===== src/rtl/mul_share_pkg.sv =====
// Shared types and sizing for the multiplier-sharing controller.
// Operand/product widths match the bit-serial signed multiplier it drives.
package mul_share_pkg;

  localparam int XW          = 12;
  localparam int ZW          = 2 * XW;
  localparam int TIMEOUT_DEF = 64;
  localparam int BCW         = 5;
  localparam int TCW         = 7;

  typedef enum logic [2:0] {
    S_IDLE,
    S_LOAD,
    S_MUL,
    S_WAIT,
    S_UNLOAD,
    S_RESP
  } state_e;

  typedef struct packed {
    logic          id;
    logic [XW-1:0] x;
    logic [XW-1:0] y;
  } req_t;

endpackage


===== src/rtl/mul_share_ctrl_if.sv =====
// Requester, response and multiplier-serial signals of the sharing controller.
// master = controller view, slave = clients plus multiplier view.
interface mul_share_ctrl_if;
  import mul_share_pkg::*;

  logic          req0_valid;
  logic [XW-1:0] req0_x;
  logic [XW-1:0] req0_y;
  logic          req0_ready;
  logic          req1_valid;
  logic [XW-1:0] req1_x;
  logic [XW-1:0] req1_y;
  logic          req1_ready;

  logic          rsp_valid;
  logic          rsp_id;
  logic [ZW-1:0] rsp_z;
  logic          rsp_err;
  logic          rsp_ready;

  logic          m_x_in;
  logic          m_y_in;
  logic          m_sx;
  logic          m_sy;
  logic          m_mul;
  logic          m_done;
  logic          m_fx;
  logic          m_fy;
  logic          m_sz;
  logic          m_z_out;

  modport master (
    input  req0_valid, req0_x, req0_y, req1_valid, req1_x, req1_y,
    input  rsp_ready, m_done, m_fx, m_fy, m_z_out,
    output req0_ready, req1_ready, rsp_valid, rsp_id, rsp_z, rsp_err,
    output m_x_in, m_y_in, m_sx, m_sy, m_mul, m_sz
  );

  modport slave (
    output req0_valid, req0_x, req0_y, req1_valid, req1_x, req1_y,
    output rsp_ready, m_done, m_fx, m_fy, m_z_out,
    input  req0_ready, req1_ready, rsp_valid, rsp_id, rsp_z, rsp_err,
    input  m_x_in, m_y_in, m_sx, m_sy, m_mul, m_sz
  );

endinterface


===== src/rtl/mul_rr_arb.sv =====
// Two-way round-robin pick; the last-grant state lives in the caller.
module mul_rr_arb (
  input  logic [1:0] valid_i,
  input  logic       last_grant_i,
  output logic       gnt_o,
  output logic       id_o
);

  always_comb begin
    gnt_o = |valid_i;
    case (valid_i)
      2'b11:   id_o = ~last_grant_i;
      2'b10:   id_o = 1'b1;
      default: id_o = 1'b0;
    endcase
  end

endmodule


===== src/rtl/mul_share_ctrl.sv =====
// Shares one bit-serial signed multiplier between two requesters: accept,
// shift operands in MSB first, start, wait for done, shift product out, respond.
module mul_share_ctrl
  import mul_share_pkg::*;
#(
  parameter int TIMEOUT = TIMEOUT_DEF
) (
  input  logic             clk,
  input  logic             rst,
  mul_share_ctrl_if.master bus
);

  state_e         state_q;
  req_t           req_q;
  req_t           req_d;
  logic           last_q;
  logic [BCW-1:0] bcnt_q;
  logic [TCW-1:0] tcnt_q;
  logic           err_q;
  logic [ZW-1:0]  z_q;
  logic           sxy_q;
  logic           xin_q;
  logic           yin_q;
  logic           mul_q;
  logic           sz_q;
  logic           rsp_valid_q;

  logic           gnt;
  logic           gnt_id;
  logic           accept;

  mul_rr_arb u_arb (
    .valid_i      ({bus.req1_valid, bus.req0_valid}),
    .last_grant_i (last_q),
    .gnt_o        (gnt),
    .id_o         (gnt_id)
  );

  // Ready must be combinational: operands are only guaranteed on this cycle.
  assign accept         = (state_q == S_IDLE) && gnt && !rst;
  assign bus.req0_ready = accept && !gnt_id;
  assign bus.req1_ready = accept && gnt_id;

  always_comb begin
    req_d    = '0;
    req_d.id = gnt_id;
    req_d.x  = gnt_id ? bus.req1_x : bus.req0_x;
    req_d.y  = gnt_id ? bus.req1_y : bus.req0_y;
  end

  assign bus.m_sx      = sxy_q;
  assign bus.m_sy      = sxy_q;
  assign bus.m_x_in    = xin_q;
  assign bus.m_y_in    = yin_q;
  assign bus.m_mul     = mul_q;
  assign bus.m_sz      = sz_q;
  assign bus.rsp_valid = rsp_valid_q;
  assign bus.rsp_id    = req_q.id;
  assign bus.rsp_z     = z_q;
  assign bus.rsp_err   = err_q;

  always_ff @(posedge clk) begin
    if (rst) begin
      state_q     <= S_IDLE;
      req_q       <= '0;
      last_q      <= 1'b1;
      bcnt_q      <= '0;
      tcnt_q      <= '0;
      err_q       <= 1'b0;
      z_q         <= '0;
      sxy_q       <= 1'b0;
      xin_q       <= 1'b0;
      yin_q       <= 1'b0;
      mul_q       <= 1'b0;
      sz_q        <= 1'b0;
      rsp_valid_q <= 1'b0;
    end else begin
      case (state_q)
        S_IDLE: begin
          if (accept) begin
            // The MSB goes out next cycle; the rest is held pre-shifted.
            req_q.id <= req_d.id;
            req_q.x  <= {req_d.x[XW-2:0], 1'b0};
            req_q.y  <= {req_d.y[XW-2:0], 1'b0};
            xin_q    <= req_d.x[XW-1];
            yin_q    <= req_d.y[XW-1];
            last_q   <= req_d.id;
            err_q    <= 1'b0;
            sxy_q    <= 1'b1;
            bcnt_q   <= '0;
            state_q  <= S_LOAD;
          end
        end
        S_LOAD: begin
          if (bcnt_q == BCW'(XW - 1)) begin
            sxy_q   <= 1'b0;
            xin_q   <= 1'b0;
            yin_q   <= 1'b0;
            mul_q   <= 1'b1;
            state_q <= S_MUL;
          end else begin
            xin_q   <= req_q.x[XW-1];
            yin_q   <= req_q.y[XW-1];
            req_q.x <= {req_q.x[XW-2:0], 1'b0};
            req_q.y <= {req_q.y[XW-2:0], 1'b0};
            bcnt_q  <= bcnt_q + 1'b1;
          end
        end
        S_MUL: begin
          // Full flags reflect the last shift only from this cycle on.
          if (!(bus.m_fx && bus.m_fy)) err_q <= 1'b1;
          mul_q   <= 1'b0;
          tcnt_q  <= '0;
          state_q <= S_WAIT;
        end
        S_WAIT: begin
          if (bus.m_done) begin
            sz_q    <= 1'b1;
            bcnt_q  <= '0;
            state_q <= S_UNLOAD;
          end else if (tcnt_q == TCW'(TIMEOUT - 1)) begin
            err_q       <= 1'b1;
            z_q         <= '0;
            rsp_valid_q <= 1'b1;
            state_q     <= S_RESP;
          end else begin
            tcnt_q <= tcnt_q + 1'b1;
          end
        end
        S_UNLOAD: begin
          z_q <= {z_q[ZW-2:0], bus.m_z_out};
          if (bcnt_q == BCW'(ZW - 1)) begin
            sz_q        <= 1'b0;
            rsp_valid_q <= 1'b1;
            state_q     <= S_RESP;
          end else begin
            bcnt_q <= bcnt_q + 1'b1;
          end
        end
        S_RESP: begin
          if (bus.rsp_ready) begin
            rsp_valid_q <= 1'b0;
            state_q     <= S_IDLE;
          end
        end
        default: state_q <= S_IDLE;
      endcase
    end
  end

endmodule


===== src/flat_wrapper.sv =====
// flat-port wrapper written by rule: the top's interface ports become plain ports
module mul_share_ctrl_flat import mul_share_pkg::*;
#(
  parameter int TIMEOUT = TIMEOUT_DEF
)
  (clk, rst, bus_req0_valid, bus_req0_x, bus_req0_y, bus_req1_valid, bus_req1_x, bus_req1_y, bus_rsp_ready, bus_m_done, bus_m_fx, bus_m_fy, bus_m_z_out, bus_req0_ready, bus_req1_ready, bus_rsp_valid, bus_rsp_id, bus_rsp_z, bus_rsp_err, bus_m_x_in, bus_m_y_in, bus_m_sx, bus_m_sy, bus_m_mul, bus_m_sz);
  mul_share_ctrl_if bus_i ();
  input  logic clk;
  input  logic rst;
  input wire logic [$bits(bus_i.req0_valid)-1:0] bus_req0_valid;
  input wire logic [$bits(bus_i.req0_x)-1:0] bus_req0_x;
  input wire logic [$bits(bus_i.req0_y)-1:0] bus_req0_y;
  input wire logic [$bits(bus_i.req1_valid)-1:0] bus_req1_valid;
  input wire logic [$bits(bus_i.req1_x)-1:0] bus_req1_x;
  input wire logic [$bits(bus_i.req1_y)-1:0] bus_req1_y;
  input wire logic [$bits(bus_i.rsp_ready)-1:0] bus_rsp_ready;
  input wire logic [$bits(bus_i.m_done)-1:0] bus_m_done;
  input wire logic [$bits(bus_i.m_fx)-1:0] bus_m_fx;
  input wire logic [$bits(bus_i.m_fy)-1:0] bus_m_fy;
  input wire logic [$bits(bus_i.m_z_out)-1:0] bus_m_z_out;
  output wire logic [$bits(bus_i.req0_ready)-1:0] bus_req0_ready;
  output wire logic [$bits(bus_i.req1_ready)-1:0] bus_req1_ready;
  output wire logic [$bits(bus_i.rsp_valid)-1:0] bus_rsp_valid;
  output wire logic [$bits(bus_i.rsp_id)-1:0] bus_rsp_id;
  output wire logic [$bits(bus_i.rsp_z)-1:0] bus_rsp_z;
  output wire logic [$bits(bus_i.rsp_err)-1:0] bus_rsp_err;
  output wire logic [$bits(bus_i.m_x_in)-1:0] bus_m_x_in;
  output wire logic [$bits(bus_i.m_y_in)-1:0] bus_m_y_in;
  output wire logic [$bits(bus_i.m_sx)-1:0] bus_m_sx;
  output wire logic [$bits(bus_i.m_sy)-1:0] bus_m_sy;
  output wire logic [$bits(bus_i.m_mul)-1:0] bus_m_mul;
  output wire logic [$bits(bus_i.m_sz)-1:0] bus_m_sz;
  assign bus_i.req0_valid = bus_req0_valid;
  assign bus_i.req0_x = bus_req0_x;
  assign bus_i.req0_y = bus_req0_y;
  assign bus_i.req1_valid = bus_req1_valid;
  assign bus_i.req1_x = bus_req1_x;
  assign bus_i.req1_y = bus_req1_y;
  assign bus_i.rsp_ready = bus_rsp_ready;
  assign bus_i.m_done = bus_m_done;
  assign bus_i.m_fx = bus_m_fx;
  assign bus_i.m_fy = bus_m_fy;
  assign bus_i.m_z_out = bus_m_z_out;
  assign bus_req0_ready = bus_i.req0_ready;
  assign bus_req1_ready = bus_i.req1_ready;
  assign bus_rsp_valid = bus_i.rsp_valid;
  assign bus_rsp_id = bus_i.rsp_id;
  assign bus_rsp_z = bus_i.rsp_z;
  assign bus_rsp_err = bus_i.rsp_err;
  assign bus_m_x_in = bus_i.m_x_in;
  assign bus_m_y_in = bus_i.m_y_in;
  assign bus_m_sx = bus_i.m_sx;
  assign bus_m_sy = bus_i.m_sy;
  assign bus_m_mul = bus_i.m_mul;
  assign bus_m_sz = bus_i.m_sz;
  mul_share_ctrl #(.TIMEOUT(TIMEOUT)) u_core (.clk(clk), .rst(rst), .bus(bus_i));
endmodule

===== config.mk =====
export PLATFORM = ihp-sg13g2
export DESIGN_NAME = mul_share_ctrl_flat
export DESIGN_NICKNAME = d
export VERILOG_FILES = /design/src/rtl/mul_share_pkg.sv /design/src/rtl/mul_share_ctrl_if.sv /design/src/rtl/mul_rr_arb.sv /design/src/rtl/mul_share_ctrl.sv /design/src/flat_wrapper.sv
export SDC_FILE = /design/constraint.sdc
export NUM_CORES = 1
export LEC_CHECK = 0
export BUFFER_PORTS_ARGS = -buffer_cell sg13g2_buf_2
export CAP_MARGIN = 15
export CELL_PAD_IN_SITES_DETAIL_PLACEMENT = 1
export CELL_PAD_IN_SITES_GLOBAL_PLACEMENT = 1
export CORE_UTILIZATION = 47
export CTS_CLUSTER_DIAMETER = 40
export DETAILED_ROUTE_END_ITERATION = 16
export PLACE_DENSITY = 0.95
export SYNTH_ARGS = -nofsm -noshare
export SYNTH_HDL_FRONTEND = slang
export SYNTH_HIERARCHICAL = 1
export SYNTH_SLANG_ARGS = --single-unit

===== constraint.sdc =====
create_clock -name clk -period 3.2 [get_ports clk]
set_input_delay 0.16 -clock clk [delete_from_list [all_inputs] [get_ports clk]]
set_output_delay 0.16 -clock clk [all_outputs]
set_load 0.005 [all_outputs]

==> out/results.txt, run 1 <==
DIE AREA -> 0.0245 mm2
Worst-margin pin slew -> 460 ps
Worst path required time -> 3400 ps
Kind of critical path -> flop to flop
Sequential Power Share -> 50.7%
Fin crit share -> 56.7%
Tmin final -> 1810 ps
Most used cell, CP -> buf_1
DP HPWL -> 12900 um
Die width -> 157 um
Routed wl Metal4 -> 446 um
Clock Latency Late Sink -> 330 ps
Largest net degree at the start of global routing -> 17
Synth Flop Type -> dfrbpq_1
CP top delay family -> buffers and inverters
Max-fanout violation count -> 1
Worst hold path class -> input port to flop
Total routed wirelength -> 16100 um
Worst Setup EP -> u_core/bus.rsp_z[20]$_SDFFE_PP0P_
Dpl cell area -> 0.00821 mm2
Starting density of the core -> 49.1%
Reg-to-reg setup timing slack -> 1390 ps
Cell variety after synth -> 29
Share of the synthesized area in the top cell type -> 49.3%
CTS buffer count -> 17
CP max FO -> 8
FF/Latch Area -> 0.00343 mm2
DR WL/cell -> 26.6 um
Largest cells by area after synthesis -> dfrbpq_1, mux2_1, nand2_1
Multi-input gate area -> 0.00312 mm2
GPL Wtd Cong -> 0.526
Final nets -> 653
Worst slew margin -> 81.7%
Final Setup Violations -> 0
CP startpoint kind -> flop
TNS Setup -> 0 ps
Antenna violations before repair -> 0
Top Layer Used -> Metal4
Core Area -> 0.0142 mm2
Vias per cell -> 5.86
Detail Route Antenna Nets -> 0
Register area share after synthesis -> 49.3%
Number of synthesized register bits -> 70
Clk_skew -> 3.33 ps
Hold Fails Final Rpt -> 0
Worst r2r dst -> u_core/bus.rsp_z[20]$_SDFFE_PP0P_
Outcome -> complete, but fails checks
Tap cells -> 0
Cell Area, Synth -> 0.00695 mm2
DR iter-0 viols -> 214
Finished Layout Cells -> 604
P&R area growth vs syn -> 24.5%
Vias in the first global route -> 3671
Commonest cells in the netlist -> dfrbpq_1, nand2_1, mux2_1, a21oi_1, nor2_1
Via count -> 3539
Port bufs -> 91
Root Buffer -> buf_4
Slowest CP cell -> dfrbpq_1
Area leader, netlist -> dfrbpq_1
Crit path buf inv count -> 3
FP Rows -> 31
Worst Setup SP -> u_core/state_q[0]$_SDFFE_PP0P_
First-pass iteration count of the detailed router -> 4
Max Clock Freq -> 551 MHz
Failing checks -> fanout limit
Hold_buf cts -> 0
Metal3 wire len -> 6080 um
Final Cell Area -> 0.00866 mm2
Fraction of layout cells with a size suffix above 1 -> 18.2%
Total track usage -> 9.05%
Psw -> 0.757 mW
Critical Path AT -> 2010 ps
Pwr/cell area -> 325 mW/mm2
Post-Syn Instances -> 413
Post-CTS setup buffer count -> 0
Die Ht -> 157 um
YS warnings -> 5
Ports -> 92
Clk sinks -> 70
First-pass GRT wire length -> 25000 um
Slew Viols, Final -> 0
Reg2Reg Depth -> 8
Fillers -> 1005
Placed instance count -> 577
CTS tree -> done
RSZ-0062 raised after global routing -> no
CTS Buffer Depth -> 2
Reg2Reg Launch Point -> u_core/state_q[0]$_SDFFE_PP0P_
Post-Syn Area per Cell -> 16.8 um2
Clock slew seen by the registers of the worst setup and hold paths -> 30 ps
CP cell instances -> buf_1, nand2b_1, nor2_1, a21o_1, buf_1, buf_1, a22oi_1, nor2_1
Post-cts gate resize count -> 0
CP Depth -> 8
GR Overflow Total -> 0
H-tree depth -> 4
Maxcap violations -> 0
DRT Metal2 WL -> 9550 um
Comb pwr share -> 26.7%
Most frequent cell after synthesis -> dfrbpq_1
Post-layout util -> 61.1%
ANT cells -> 0
Clock Power Share -> 22.6%
CP endpoint kind -> flop
VDD IR max -> 4.40 mV
Sw frac -> 26.9%
Int Power -> 2.06 mW
DRC -> 0
LEAKAGE -> 315 nW
Largest stage delay on the critical path -> 250 ps
==> cell type report <==
cell class | count | share of cell area [%]
inverter | 15 | 0.943
sequential | 70 | 39.6
tie | 70 | 5.87
timing repair buffer | 125 | 12.4
clock buffer | 17 | 4.53
clock inverter | 10 | 0.629
multi-input combinational | 297 | 36.0
==> power groups by stage <==
| stage | Combinational [mW] | Sequential (mW) | Clock [mW] |
|---|---|---|---|
| finish | 0.752 | 1.43 | 0.635 |
| detailed placement | 0.736 | 1.44 | 0 |
| global route | 0.832 | 1.44 | 0.689 |
| floorplan | 0.607 | 1.41 | 0 |
| CTS | 0.744 | 1.43 | 0.650 |
| global placement | 0.693 | 1.43 | 0 |
==> cell families (layout without fill, tap and decap cells) <==
logic type,Yosys count,in the layout,share of synthesized area (%)
buffers and inverters,45,167,5.69
flip-flops,70,70,49.3
AND/OR/NAND/NOR,146,146,17.6
multiplexers,47,47,12.3
other,1,70,0.104
AO/OA/AOI/OAI,104,104,15.0
==> through the flow <==
stage | hold WS [ps] | worst slack (ps) | power (mW)
finish | 47.4 | 1390 | 2.81
global route | 34.8 | 1260 | 2.96
CTS | 33.9 | 1410 | 2.82
detailed placement | 285 | 1470 | 2.17
global placement | 266 | 1630 | 2.12
floorplan | 252 | 2090 | 2.02
==> cell usage in the layout, fill, tap and decap left out, types with 5 or more instances in the layout <==
| master | instances |
|---|---|
| mux2_1 | 47 |
| nand2_1 | 54 |
| or2_1 | 5 |
| nor3_1 | 5 |
| dfrbpq_1 | 70 |
| a22oi_1 | 36 |
| nor2_1 | 43 |
| buf_8 | 16 |
| nand4_1 | 5 |
| nor2b_1 | 7 |
| tiehi | 70 |
| buf_2 | 91 |
| buf_1 | 34 |
| inv_1 | 25 |
| a21oi_1 | 43 |
| o21ai_1 | 17 |
==> state kept, by name, summed over array words and instances (netlist names) <==
register              count
u_core/bus.rsp_err        1
u_core/bcnt_q             5
u_core/state_q            3
u_core/last_q             1
u_core/tcnt_q             7
u_core/bus.m_sx           1
u_core/bus.m_x_in         1
u_core/bus.rsp_z         24
u_core/bus.m_mul          1
u_core/bus.rsp_id         1
u_core/req_q             22
u_core/bus.m_sz           1
u_core/bus.rsp_valid      1
u_core/bus.m_y_in         1
==> layer usage <==
layer   vias up  GRT usage (%)
Metal3       61           12.3
Metal4        0          0.186
Metal1     1817              -
Metal5        -              0
Metal2     1661           25.2
==> worst reg2reg max path: stages (launching register included) <==
cell and delay [ps]:
dfrbpq_1 250, buf_1 170, nand2b_1 200, nor2_1 240, a21o_1 230, buf_1 190, buf_1 210, a22oi_1 120
nor2_1 90
==> worst min-delay path by stage <==
stage | start | end | cells past startpoint
2_1_floorplan | u_core/tcnt_q[6]$_SDFFE_PP0P_ | u_core/tcnt_q[6]$_SDFFE_PP0P_ | 2
3_3_place_gp | u_core/tcnt_q[6]$_SDFFE_PP0P_ | u_core/tcnt_q[6]$_SDFFE_PP0P_ | 2
3_5_place_dp | u_core/bus.m_sz$_SDFFE_PP0P_ | u_core/bus.m_sz$_SDFFE_PP0P_ | 2
4_1_cts | bus_m_z_out | u_core/bus.rsp_z[0]$_SDFFE_PP0P_ | 3
5_1_grt | bus_m_done | u_core/bus.m_sz$_SDFFE_PP0P_ | 3
6_report | bus_m_z_out | u_core/bus.rsp_z[0]$_SDFFE_PP0P_ | 3
Note: power is estimated with default switching activity, not from simulation.
==> inputs of run 2 (changes only) <==
CORE_UTILIZATION = 39   (was 47)
PLACE_DENSITY = 0.86   (was 0.95)
clock period = 1.6 ns   (was 3.2 ns; I/O delays follow)
==> out/results.txt, run 2 (same netlist as run 1, synthesis figures left out) <==
FP Rows -> 34 (+9.7%)
Pwr/cell area -> 645 mW/mm2 (+98%)
Slowest CP cell -> a21o_1
Clock slew seen by the registers of the worst setup and hold paths -> 30 ps (about the same)
Maxcap violations -> 0 (unchanged)
Largest net degree at the start of global routing -> 17 (unchanged)
Via count -> 3411 (-3.6%)
Multi-input gate area -> 0.00312 mm2 (unchanged)
DIE AREA -> 0.0284 mm2 (+16%)
Core Area -> 0.0171 mm2 (+21%)
Tmin final -> 1440 ps (-377 ps)
LEAKAGE -> 493 nW (+56%)
DP HPWL -> 12500 um (-2.6%)
Crit path buf inv count -> 2 (-1)
Clk_skew -> 8.34 ps (+5.01 ps)
Commonest cells after routing, fill and taps aside -> buf_2, dfrbpq_1, tiehi, nand2_1, mux2_1
Ports -> 92 (unchanged)
Tap cells -> 0 (unchanged)
CTS tree -> done
Reg2Reg Depth -> 7 (-1)
TNS Setup -> 0 ps (unchanged)
Comb pwr share -> 27.2% (+0.5 points)
Largest stage delay on the critical path -> 250 ps (about the same)
Die width -> 169 um (+7.6%)
First-pass iteration count of the detailed router -> 4 (unchanged)
Reg-to-reg setup timing slack -> 160 ps (-1220 ps)
CP top delay family -> simple AND/OR/NAND/NOR gates
Die Ht -> 169 um (+7.6%)
Max Clock Freq -> 696 MHz (+26%)
Outcome -> complete, but fails checks
Starting density of the core -> 40.7% (-8.4 points)
CTS buffer count -> 17 (unchanged)
GPL Wtd Cong -> 0.538 (+2.3%)
Worst-margin pin slew -> 232 ps (-228 ps)
Hold path cells -> 3 (unchanged)
Clock Power Share -> 22.6% (about the same)
Pwr Total -> 5.66 mW (+100%)
GR Overflow Total -> 0 (unchanged)
CTS Buffer Depth -> 2 (unchanged)
CP max FO -> 8 (unchanged)
FF/Latch Area -> 0.00343 mm2 (unchanged)
Psw -> 1.51 mW (+99%)
Sw frac -> 26.6% (-0.26 points)
Worst slew margin -> 90.7% (+9.1 points)
CP cell instances -> nand2b_1, nor2_1, a21o_1, buf_2, buf_2, a22oi_1, nor2_1
Max-fanout violation count -> 1 (unchanged)
Worst r2r dst -> u_core/bus.rsp_z[16]$_SDFFE_PP0P_
Slew Viols, Final -> 0 (unchanged)
Worst hold path class -> input port to flop
Total track usage -> 7.58% (-1.5 points)
CP endpoint kind -> flop
Total routed wirelength -> 15600 um (-2.6%)
Failing checks -> fanout limit
DR WL/cell -> 25.4 um (-4.4%)
Hold_sp -> rst
Clk sinks -> 70 (unchanged)
Final Setup Violations -> 0 (unchanged)
ANT cells -> 0 (unchanged)
H-tree depth -> 4 (unchanged)
Antenna violations before repair -> 0 (unchanged)
Kind of critical path -> flop to flop
Int Power -> 4.15 mW (+100%)
Worst Hold End -> u_core/bus.rsp_id$_SDFFE_PP0P_
RSZ-0062 raised after global routing -> no
Sequential Power Share -> 50.2% (-0.5 points)
Port bufs -> 91 (unchanged)
Fin crit share -> 89.8% (+33 points)
CP startpoint kind -> flop
Hold Fails Final Rpt -> 0 (unchanged)
Commonest non-fill, non-tap cell in the layout -> buf_2
Vias in the first global route -> 3680 (+0.25%)
Fillers -> 1240 (+23%)
Vias per cell -> 5.55 (-5.3%)
Clock Latency Late Sink -> 330 ps (about the same)
DRC -> 0 (unchanged)
Max FFs per register -> 24 (unchanged)
Fraction of layout cells with a size suffix above 1 -> 19.2% (+0.98 points)
Critical Path AT -> 1640 ps (-370 ps)
VDD IR max -> 6.61 mV (+50%)
First-pass GRT wire length -> 24600 um (-1.4%)
Reg2Reg Launch Point -> u_core/state_q[2]$_SDFFE_PP0P_
Detail Route Antenna Nets -> 0 (unchanged)
Root Buffer -> buf_4
DR iter-0 viols -> 193 (-9.8%)
Worst path required time -> 1810 ps (-1590 ps)
Final nets -> 664 (+1.7%)
P&R area growth vs syn -> 26.3%
[run 2: changes by cell type in the layout (fill, tap and decap cells not counted), sizes merged]
cell / previous run / this run
buf: 142 / 150
dlygate4sd3: 0 / 3
[run 2: tightest hold or removal path, cell delays in order]
cell,delay [ps]
buf_2,60
buf_1,160
a21oi_1,60
[run 2: repair_timing]
item / 4_1_cts / 5_1_grt
setup buffers: 0 / 1
endpoints found under the setup margin: 0 / 2
gates resized for setup: 0 / 1
hold endpoints to repair: 3 / 0
hold buffers: 3 / 0
[run 2: per-stage QoR]
stage,instances,setup slack [ps],util [%],hold slack [ps],cell area (um2)
after global routing,615,28.9,51.4,66.3,8780
final,615,163,51.4,69.0,8780
after global placement,584,275,48.4,268,8270
after detailed placement,584,123,48.4,277,8270
after CTS,614,83.5,51.3,55.3,8770
after floorplan,482,488,-,200,7450
[run 2: metal layers]
layer	global-route usage (%)	wire length, um	vias up
Metal5	0	0	-
Metal4	0.193	212	0
Metal3	10.4	5940	36
Metal1	-	-	1837
Metal2	21.0	9500	1538
[run 2: worst max path at each step]
stage | slack [ps] | cells past startpoint | from | endpoint
6_report | 160 | 7 | u_core/state_q[2]$_SDFFE_PP0P_ | u_core/bus.rsp_z[16]$_SDFFE_PP0P_
4_1_cts | 80 | 6 | u_core/state_q[1]$_SDFFE_PP0P_ | bus_req1_ready
3_3_place_gp | 280 | 8 | u_core/state_q[1]$_SDFFE_PP0P_ | u_core/bus.rsp_z[14]$_SDFFE_PP0P_
2_1_floorplan | 490 | 8 | u_core/state_q[0]$_SDFFE_PP0P_ | u_core/bcnt_q[3]$_SDFFE_PP0P_
3_5_place_dp | 120 | 5 | u_core/bcnt_q[0]$_SDFFE_PP0P_ | u_core/bcnt_q[2]$_SDFFE_PP0P_
5_1_grt | 30 | 7 | u_core/state_q[1]$_SDFFE_PP0P_ | u_core/bus.rsp_z[16]$_SDFFE_PP0P_
[run 2: layout make-up]
cell class | instances | share of cell area [%]
timing repair buffer | 136 | 13.6
tie | 70 | 5.79
inverter | 15 | 0.930
sequential | 70 | 39.1
clock inverter | 10 | 0.620
clock buffer | 17 | 4.46
multi-input combinational | 297 | 35.5
[run 2: power groups by stage]
stage	registers [mW]	logic, mW	clock network [mW]
floorplan	2.83	1.21	0
global placement	2.85	1.45	0
detailed placement	2.87	1.52	0
CTS	2.84	1.53	1.31
global route	2.87	1.71	1.38
finish	2.84	1.54	1.28
==> inputs of run 3 (changes only) <==
CTS_BUF_LIST = sg13g2_buf_16   (was unset)
==> out/results.txt, run 3 (same netlist as run 1, synthesis figures left out) <==
Outcome -> complete, but fails checks
Failing checks -> fanout limit
TNS Setup -> 0 ps (unchanged)
Pwr Total -> 6.59 mW (+16%)
FF/Latch Area -> 0.00343 mm2 (unchanged)
Max Clock Freq -> 694 MHz (-0.27%)
Hold_buf cts -> 0 (-3)
Worst Setup SP -> u_core/state_q[0]$_SDFFE_PP0P_
DR iter-0 viols -> 326 (+69%)
CP max FO -> 8 (unchanged)
Commonest cells after routing, fill and taps aside -> buf_2, dfrbpq_1, tiehi, nand2_1, mux2_1
Critical Path AT -> 1520 ps (-120 ps)
Worst slew margin -> 91.3% (+0.61 points)
Worst-margin pin slew -> 217 ps (-15.4 ps)
Slew Viols, Final -> 0 (unchanged)
Clk sinks -> 70 (unchanged)
Via count -> 3530 (+3.5%)
Tap cells -> 0 (unchanged)
Worst path required time -> 1680 ps (-130 ps)
Final nets -> 661 (-0.45%)
Largest net degree at the start of global routing -> 17 (unchanged)
P&R area growth vs syn -> 31.0%
Vias per cell -> 5.77 (+4.0%)
Clk_skew -> 4.45 ps (-3.89 ps)
GR peak layer -> Metal2
Max-fanout violation count -> 1 (unchanged)
GR Util Metal4 -> 0% (-0.19 points)
CTS Buffer Depth -> 2 (unchanged)
Core Area -> 0.0171 mm2 (unchanged)
H-tree depth -> 4 (unchanged)
GPL Wtd Cong -> 0.538 (unchanged)
LEAKAGE -> 482 nW (-2.3%)
Kind of critical path -> flop to flop
Starting density of the core -> 40.7% (unchanged)
FP Rows -> 34 (unchanged)
Metal2 Use GR -> 22.1% (+1.1 points)
Final Setup Violations -> 0 (unchanged)
Root Buffer -> buf_16
Die Ht -> 169 um (unchanged)
GR Overflow Total -> 0 (unchanged)
Total track usage -> 7.83% (+0.25 points)
Fin crit share -> 90.1% (+0.24 points)
CP endpoint kind -> flop
DIE AREA -> 0.0284 mm2 (unchanged)
Port bufs -> 91 (unchanged)
Detail Route Antenna Nets -> 0 (unchanged)
Total routed wirelength -> 16100 um (+3.2%)
GR Util Metal3 -> 10.6% (+0.16 points)
Worst hold path class -> input port to flop
Fillers -> 1217 (-1.9%)
Commonest non-fill, non-tap cell in the layout -> buf_2
Vias in the first global route -> 3734 (+1.5%)
Hold_sp -> bus_m_z_out
ANT cells -> 0 (unchanged)
Ports -> 92 (unchanged)
Reg2Reg Launch Point -> u_core/state_q[0]$_SDFFE_PP0P_
CTS tree -> done
Fraction of layout cells with a size suffix above 1 -> 19.1% (-0.069 points)
Die width -> 169 um (unchanged)
Clock Latency Late Sink -> 210 ps (-120 ps)
VDD IR max -> 17.4 mV (+160%)
Hold Fails Final Rpt -> 0 (unchanged)
Tmin final -> 1440 ps (+3.84 ps)
First-pass GRT wire length -> 25400 um (+3.1%)
DRC -> 0 (unchanged)
CTS buffer count -> 17 (unchanged)
First-pass iteration count of the detailed router -> 4 (unchanged)
Pwr/cell area -> 724 mW/mm2 (+12%)
Antenna violations before repair -> 0 (unchanged)
RSZ-0062 raised after global routing -> no
DR WL/cell -> 26.4 um (+3.7%)
Maxcap violations -> 0 (unchanged)
Clock slew seen by the registers of the worst setup and hold paths -> 20 ps (about the same)
Max FFs per register -> 24 (unchanged)
DP HPWL -> 12500 um (unchanged)
Multi-input gate area -> 0.00312 mm2 (unchanged)
CP startpoint kind -> flop
run 3: cell types whose count changed in the layout (fill, tap and decap cells not counted):
cell,before,now
buf_4,1,0
dlygate4sd3_1,3,0
buf_8,16,0
buf_1,34,35
buf_16,0,17
buf_2,99,98
run 3: final cells by class:
class	instances	area share, %
sequential	70	37.6
multi-input combinational	297	34.3
timing repair buffer	133	12.5
clock buffer	17	8.47
tie	70	5.58
inverter	15	0.896
clock inverter	10	0.598
run 3: path summary, 6_finish.rpt:
path | end | slack, ps | cells past startpoint
max | u_core/bus.rsp_z[16]$_SDFFE_PP0P_ | 160 | 7
min reg2reg | u_core/tcnt_q[6]$_SDFFE_PP0P_ | 280 | 2
min | u_core/bus.rsp_z[0]$_SDFFE_PP0P_ | 80 | 3
max reg2reg | u_core/bus.rsp_z[16]$_SDFFE_PP0P_ | 160 | 7
run 3: stage by stage:
stage	hold WS (ps)	utilization, %	area, um2	worst slack (ps)	std cells
6_report	84.6	53.3	9110	159	612
5_1_grt	67.1	53.3	9110	9.31	612
4_1_cts	59.6	53.2	9100	73.6	611
3_5_place_dp	277	48.4	8270	123	584
3_3_place_gp	268	48.4	8270	275	584
2_1_floorplan	200	-	7450	488	482
run 3: routing by layer:
metal / vias up / routed length (um)
Metal5: - / 0
Metal4: 0 / 323
Metal3: 68 / 6080
Metal2: 1630 / 9740
Metal1: 1832 / -
run 3: power by group:
| part | internal (mW) | switching (mW) |
|---|---|---|
| Clock | 1.55 | 0.632 |
| Combinational | 0.650 | 0.912 |
| Sequential | 2.73 | 0.120 |
| Total | 4.93 | 1.66 |
run 3: worst max-delay path: stages, from the launching register on:
cell	delay [ps]
dfrbpq_1	220
nand2b_1	180
nor2_1	180
a21o_1	240
buf_2	170
buf_2	140
a22oi_1	90
nor2_1	80
run 3: repair_timing:
action | in CTS | in global routing
setup buffers | 0 | 1
gates resized for setup | 0 | 0
setup endpoints to repair | 0 | 5
